## src/rtl/idt_issue_scheduler_pkg.sv

```systemverilog
// ---------------------------------------------------------------------------
// idt_issue_scheduler_pkg
// Shared types and constants for the issue scheduler and related dispatch
// logic: per-slot lifecycle state, default instruction-buffer size and the
// slot-index width helper.
// ---------------------------------------------------------------------------
package idt_issue_scheduler_pkg;

  localparam int BS_DEFAULT = 16;

  typedef enum logic [1:0] {
    SLOT_FREE    = 2'd0,
    SLOT_WAITING = 2'd1,
    SLOT_ISSUED  = 2'd2
  } slot_state_e;

  // Width of an index into n slots; never less than one bit.
  function automatic int idx_width(input int n);
    return (n > 1) ? $clog2(n) : 1;
  endfunction

endpackage

```

## src/rtl/idt_issue_scheduler_rr_priority_pick.sv

```systemverilog
// ---------------------------------------------------------------------------
// rr_priority_pick
// Rotating-priority picker: returns the first set request bit found when
// scanning upward from start, wrapping from n-1 back to 0.
//   req    in  n-bit request vector (bit i = requester i)
//   start  in  index where the scan begins (highest priority)
//   found  out at least one request bit is set
//   index  out winning requester (0 when nothing is found)
// ---------------------------------------------------------------------------
module rr_priority_pick
  import idt_issue_scheduler_pkg::*;
#(
  parameter  int n = BS_DEFAULT,
  localparam int W = idx_width(n)
) (
  input  logic [n-1:0] req,
  input  logic [W-1:0] start,
  output logic         found,
  output logic [W-1:0] index
);

  int         pos_i;
  logic [W-1:0] pos;

  // Scan from the lowest priority offset downward so the last hit written is
  // the closest one to start; this avoids a loop break.
  // NOTE: every variable assigned in always_comb gets a default first, so no
  // path leaves it unassigned and no latch is inferred.
  always_comb begin
    found = 1'b0;
    index = '0;
    pos_i = 0;
    pos   = '0;
    for (int k = n - 1; k >= 0; k--) begin
      pos_i = int'(start) + k;
      if (pos_i >= n) pos_i = pos_i - n;
      pos = W'(pos_i);
      if (req[pos]) begin
        found = 1'b1;
        index = pos;
      end
    end
  end

endmodule

```

## src/rtl/idt_issue_scheduler.sv

```systemverilog
// ---------------------------------------------------------------------------
// idt_issue_scheduler
// Holds one dependency row per instruction-buffer slot, marks a slot ready
// once every producer it waits on has completed, and offers one ready slot
// at a time to the execute stage with rotating priority.
//   clk, rst_n       clock (rising edge), asynchronous active-low reset
//   alloc_valid/index/idt   place an instruction and its dependency vector
//   alloc_ready      target slot is FREE (combinational)
//   issue_valid/index       registered offer of a ready slot
//   issue_ready      downstream accepts the offer
//   complete_valid/index    an issued slot finished execution
//   busy             bit i = slot i not FREE
// ---------------------------------------------------------------------------
module idt_issue_scheduler
  import idt_issue_scheduler_pkg::*;
#(
  parameter  int bs    = BS_DEFAULT,
  localparam int IDX_W = idx_width(bs)
) (
  input  logic             clk,
  input  logic             rst_n,
  input  logic             alloc_valid,
  input  logic [IDX_W-1:0] alloc_index,
  input  logic [bs-1:0]    alloc_idt,
  output logic             alloc_ready,
  output logic             issue_valid,
  output logic [IDX_W-1:0] issue_index,
  input  logic             issue_ready,
  input  logic             complete_valid,
  input  logic [IDX_W-1:0] complete_index,
  output logic [bs-1:0]    busy
);

  slot_state_e      state [bs];
  logic [bs-1:0]    dep   [bs];
  logic [IDX_W-1:0] ptr;

  logic             hs;
  logic             comp_fire;
  logic             alloc_fire;
  logic [bs-1:0]    clr_mask;
  logic [bs-1:0]    hs_mask;
  logic [bs-1:0]    ready;
  logic             pick_found;
  logic [IDX_W-1:0] pick_index;

  always_comb begin
    busy  = '0;
    ready = '0;
    for (int i = 0; i < bs; i++) begin
      busy[i]  = (state[i] != SLOT_FREE);
      ready[i] = (state[i] == SLOT_WAITING) && (dep[i] == '0);
    end
  end

  assign alloc_ready = (state[alloc_index] == SLOT_FREE);
  assign alloc_fire  = alloc_valid && alloc_ready;
  assign hs          = issue_valid && issue_ready;
  // A completing slot is ISSUED, so an allocation aimed at it is rejected.
  assign comp_fire   = complete_valid && (state[complete_index] == SLOT_ISSUED);
  assign clr_mask    = comp_fire ? (bs'(1) << complete_index) : '0;
  // The slot being handshaked is still WAITING this cycle; keep it from
  // being offered a second time.
  assign hs_mask     = hs ? (bs'(1) << issue_index) : '0;

  rr_priority_pick #(.n(bs)) u_pick (
    .req   (ready & ~hs_mask),
    .start (ptr),
    .found (pick_found),
    .index (pick_index)
  );

  // NOTE: the dependency rows are state the ready logic reads straight after
  // reset, so they are cleared by reset rather than left as an unreset RAM.
  always_ff @(posedge clk or negedge rst_n) begin
    if (!rst_n) begin
      for (int i = 0; i < bs; i++) begin
        state[i] <= SLOT_FREE;
        dep[i]   <= '0;
      end
      issue_valid <= 1'b0;
      issue_index <= '0;
      ptr         <= '0;
    end else begin
      // NOTE: non-blocking assignments let later statements override earlier
      // ones for the same element (alloc row over the column clear) while all
      // right-hand sides still see pre-edge state.
      for (int i = 0; i < bs; i++) begin
        dep[i] <= dep[i] & ~clr_mask;
      end

      if (hs) begin
        state[issue_index] <= SLOT_ISSUED;
        ptr <= (issue_index == IDX_W'(bs - 1)) ? '0 : issue_index + IDX_W'(1);
      end

      if (comp_fire) begin
        state[complete_index] <= SLOT_FREE;
      end

      // Only live producers are recorded: free slots, the slot itself and a
      // producer completing this very edge are masked out.
      if (alloc_fire) begin
        state[alloc_index] <= SLOT_WAITING;
        dep[alloc_index]   <= alloc_idt & busy & ~(bs'(1) << alloc_index) & ~clr_mask;
      end

      if (!issue_valid || issue_ready) begin
        issue_valid <= pick_found;
        issue_index <= pick_index;
      end
    end
  end

endmodule

```

## config.mk

```make
export PLATFORM = asap7
export DESIGN_NAME = idt_issue_scheduler
export DESIGN_NICKNAME = d
export VERILOG_FILES = /design/src/rtl/idt_issue_scheduler_pkg.sv /design/src/rtl/idt_issue_scheduler_rr_priority_pick.sv /design/src/rtl/idt_issue_scheduler.sv
export SDC_FILE = /design/constraint.sdc
export NUM_CORES = 1
export LEC_CHECK = 0
export BUFFER_PORTS_ARGS = -buffer_cell BUFx4_ASAP7_75t_R
export CAP_MARGIN = 40
export CORE_MARGIN = 1
export CORE_UTILIZATION = 40
export CORNER = TC
export DETAILED_ROUTE_END_ITERATION = 6
export GPL_ROUTABILITY_DRIVEN = 0
export HOLD_SLACK_MARGIN = 10.0
export SLEW_MARGIN = 20
export SYNTH_ARGS = -nofsm -noshare
export SYNTH_HDL_FRONTEND = slang
export SYNTH_HIERARCHICAL = 1
export SYNTH_MINIMUM_KEEP_SIZE = 0
export SYNTH_SLANG_ARGS = --single-unit
```

## constraint.sdc

```tcl
# times in ps, capacitances in fF
create_clock -name clk -period 537 [get_ports clk]
set_input_delay 26.85 -clock clk [delete_from_list [all_inputs] [get_ports clk]]
set_output_delay 26.85 -clock clk [all_outputs]
set_load 0.5 [all_outputs]
```

==> run metrics <==
synthesized flop and latch total 297; launch point of the worst reg-to-reg path dep[56]; core area 610 um2; Min-Delay Path Class in2async; Logic pwr share 0.538; clock tree buffer depth 3; Initial Util 0.405; P_int 2.58 mW; # diodes 0; worst reg2reg path endpoint issue_index[2]; RSZ-0062 raised after global routing yes; final instance area 288 um2; Vias 19300; status finished with violations; WL final 6.88 mm; H-tree depth 1; DP Worst Slack -22.0 ps; placed cell area 275 um2; largest net degree at the start of global routing 112; Area Growth Syn to Fin 16.3%; Layout Utilization 0.472; Net Sw Frac 0.364; vias in the first global route 16500; global-route wire length before repair 10.0 mm; Clk Latency, worst-skew pair 90 ps; Final Hold Slack 9.22 ps; All-Layer GR Usage 0.111; cell accounting for the most synthesized area DFFASRHQNx1; drt first pass iters 4; root buf cell BUFx8; final period utilization 1.03; synth warn 33; Worst Setup Start Kind flip-flop; synth unique cells 41; Tot Pwr 4.06 mW; worst endpoint required time 605 ps; Synth Flop Type DFFASRHQNx1; Slew Limit Fails 0; PwrDens 14100 mW/mm2; Period minus WS final 555 ps; clock share of power 0.126; Die X 26.9 um; Peak VDD IR 0.00508 V; Max Clock Freq 1.80 GHz; reg2reg setup slack -18 ps; Worst-Margin Slew 232 ps; Yosys top cell area share 0.455; clock sink total 297; switching power 1.48 mW; r2r worst-path depth 16; CTS clk-pin slew, worst paths 19 ps; crit path kind reg2reg; IO Pins 51; vias per cell 8.35; Rel. slew slack 0.274; Final Setup Violations 4; Syn Inst Count 1700; Final WS setup -17.6 ps; IO Port Bufs 50; Critical Path End issue_index[2]; share of layout cells above drive strength 1 0.352; row count 91; Worst Path Arrival 622 ps; Critical Path Fanout Max 3; endpoints failing hold 0; Netlist Area Pre-Place 247 um2; CP endpoint kind flip-flop; leak pwr 197 nW; TritonCTS clock tree done; Avg Cell Area, Syn 0.146 um2; post-synthesis sequential area ratio 0.455; HPWL Detailed 4.67 mm; sequential power share 0.336; share of synthesized registers carrying an async set or reset 1.00; total gr overflow 0; Final Skew 10.1 ps; Crit. Startpoint dep[56]; max-cap violations 0; number of buffers created by CTS 18; Die Area 722 um2; drc violations 0; antenna viol nets, final 0; failing checks negative setup slack; DRT iter0 DRCs 639; top area cells in the synthesized netlist DFFASRHQNx1, OA211x2, NAND2x1; nets 2150; routed len/inst 2.97 um; Chip Height 26.9 um
==> power groups by stage <==
stage	sequential (mW)	combinational [mW]	clock, mW
after floorplan	1.34	1.62	0
after global placement	1.37	2.09	0
after detailed placement	1.37	2.10	0
after CTS	1.36	2.13	0.513
after global routing	1.38	2.26	0.532
final	1.37	2.18	0.511
==> cells by family (layout without fill, tap and decap cells) <==
kind of cell | count (synthesis) | count (layout) | synth area share
compound gates | 483 | 483 | 0.221
xor+xnor | 17 | 17 | 0.0111
buf+inv | 245 | 382 | 0.0666
flops | 297 | 297 | 0.455
other cells | 1 | 297 | 0.000177
simple gates | 657 | 657 | 0.246
==> stage by stage <==
stage | TNS, ps | instances
after detailed placement | -79.9 | 2253
after global placement | -62.4 | 2253
after global routing | -90.0 | 2315
after CTS | -44.8 | 2305
after floorplan | -1.33 | 1996
final | -49.5 | 2315
==> Yosys cell counts (2+ instances only) <==
library cell and n:
OA211x2 308, NAND3x1 11, OR3x1 57, OR5x1 10, OA222x2 2, OAI22x1 2
AOI211x1 7, NAND2x1 321, OA22x2 4, NOR3x1 2, DFFASRHQNx1 297, OA33x2 3
XNOR2x2 15, OR2x2 34, AND3x1 55, BUFx3 8, NOR2x1 21, AND2x2 28
AO221x1 2, AND4x1 63, AOI21x1 16, BUFx6f 15, BUFx4f 3, BUFx2 116
AND5x1 32, AO21x1 73, OA21x2 41, OAI21x1 20, OR4x1 22, OA31x2 2
INVx1 100
==> how the worst min path moves through the flow <==
| stage | end | cells past startpoint |
|---|---|---|
| 2_1_floorplan | dep[0] | 0 |
| 5_1_grt | issue_index[3] | 5 |
| 3_5_place_dp | dep[133] | 1 |
| 6_report | dep[177] | 5 |
| 3_3_place_gp | dep[142] | 1 |
| 4_1_cts | issue_index[2] | 5 |
==> layout by cell type, fill, tap and decap left out, types with 10 or more instances in the layout <==
cell,count
AOI21x1,16
TIEHIx1,297
OA211x2,308
AND3x1,55
BUFx16f,16
XNOR2x2,15
OA21x2,41
AND5x2,14
OR2x2,34
DFFASRHQNx1,297
OR4x1,22
OR5x1,10
INVx1,96
NAND3x1,11
BUFx3,175
OAI21x1,20
AND5x1,18
NAND2x1,320
BUFx4,49
OR3x1,56
NOR2x1,19
BUFx6f,15
AO21x1,71
AND2x2,26
AND4x1,60
==> per-layer routing <==
| metal | vias up | part of all wire | GRT usage | wire length, um |
|---|---|---|---|---|
| M1 | 6660 | - | - | - |
| M7 | - | 0 | 0 | 0 |
| M3 | 1328 | 0.50 | 0.229 | 3440 |
| M2 | 11200 | 0.38 | 0.278 | 2590 |
| M5 | 2 | 0.020 | 0.0158 | 141 |
| M4 | 99 | 0.10 | 0.0165 | 712 |
| M6 | 0 | 0.00015 | 0 | 1 |
==> critical path, stage by stage (launching register included) <==
cell and delay [ps]:
DFFASRHQNx1 60, AND4x1 33, AND5x1 36, AND4x1 32
AND4x1 33, OA211x2 32, NAND2x1 11, OA211x2 42
OA33x2 46, AND2x4 24, OR4x1 36, OA211x2 36
AO21x1 23, OA21x2 23, OA211x2 32, OAI21x1 13
AO21x1 19
==> area by class of cell <==
| class | instances | area (um2) |
|---|---|---|
| multi-input cells | 1157 | 121 |
| clock buffers | 22 | 6.24 |
| flip-flops and latches | 297 | 113 |
| well taps | 182 | 5.31 |
| clock inverters | 10 | 1.44 |
| repair buffers | 248 | 23.5 |
| inverters | 102 | 4.58 |
| fillers | 3134 | 323 |
| tie cells | 297 | 13.0 |
==> registers in the layout (all words and copies together) (netlist names) <==
name	cells
dep	256
issue_index	4
issue_valid	1
ptr	4
state	32
==> repair_timing <==
item / CTS / global route
setup endpoints to repair: 4 / 4
pin swaps: 67 / 47
hold buffers: 7 / 0
endpoints found under the hold margin: 119 / 0
setup buffers: 13 / 10
gates cloned: 0 / 0
No activity file was read; power rests on OpenSTA's default activity.
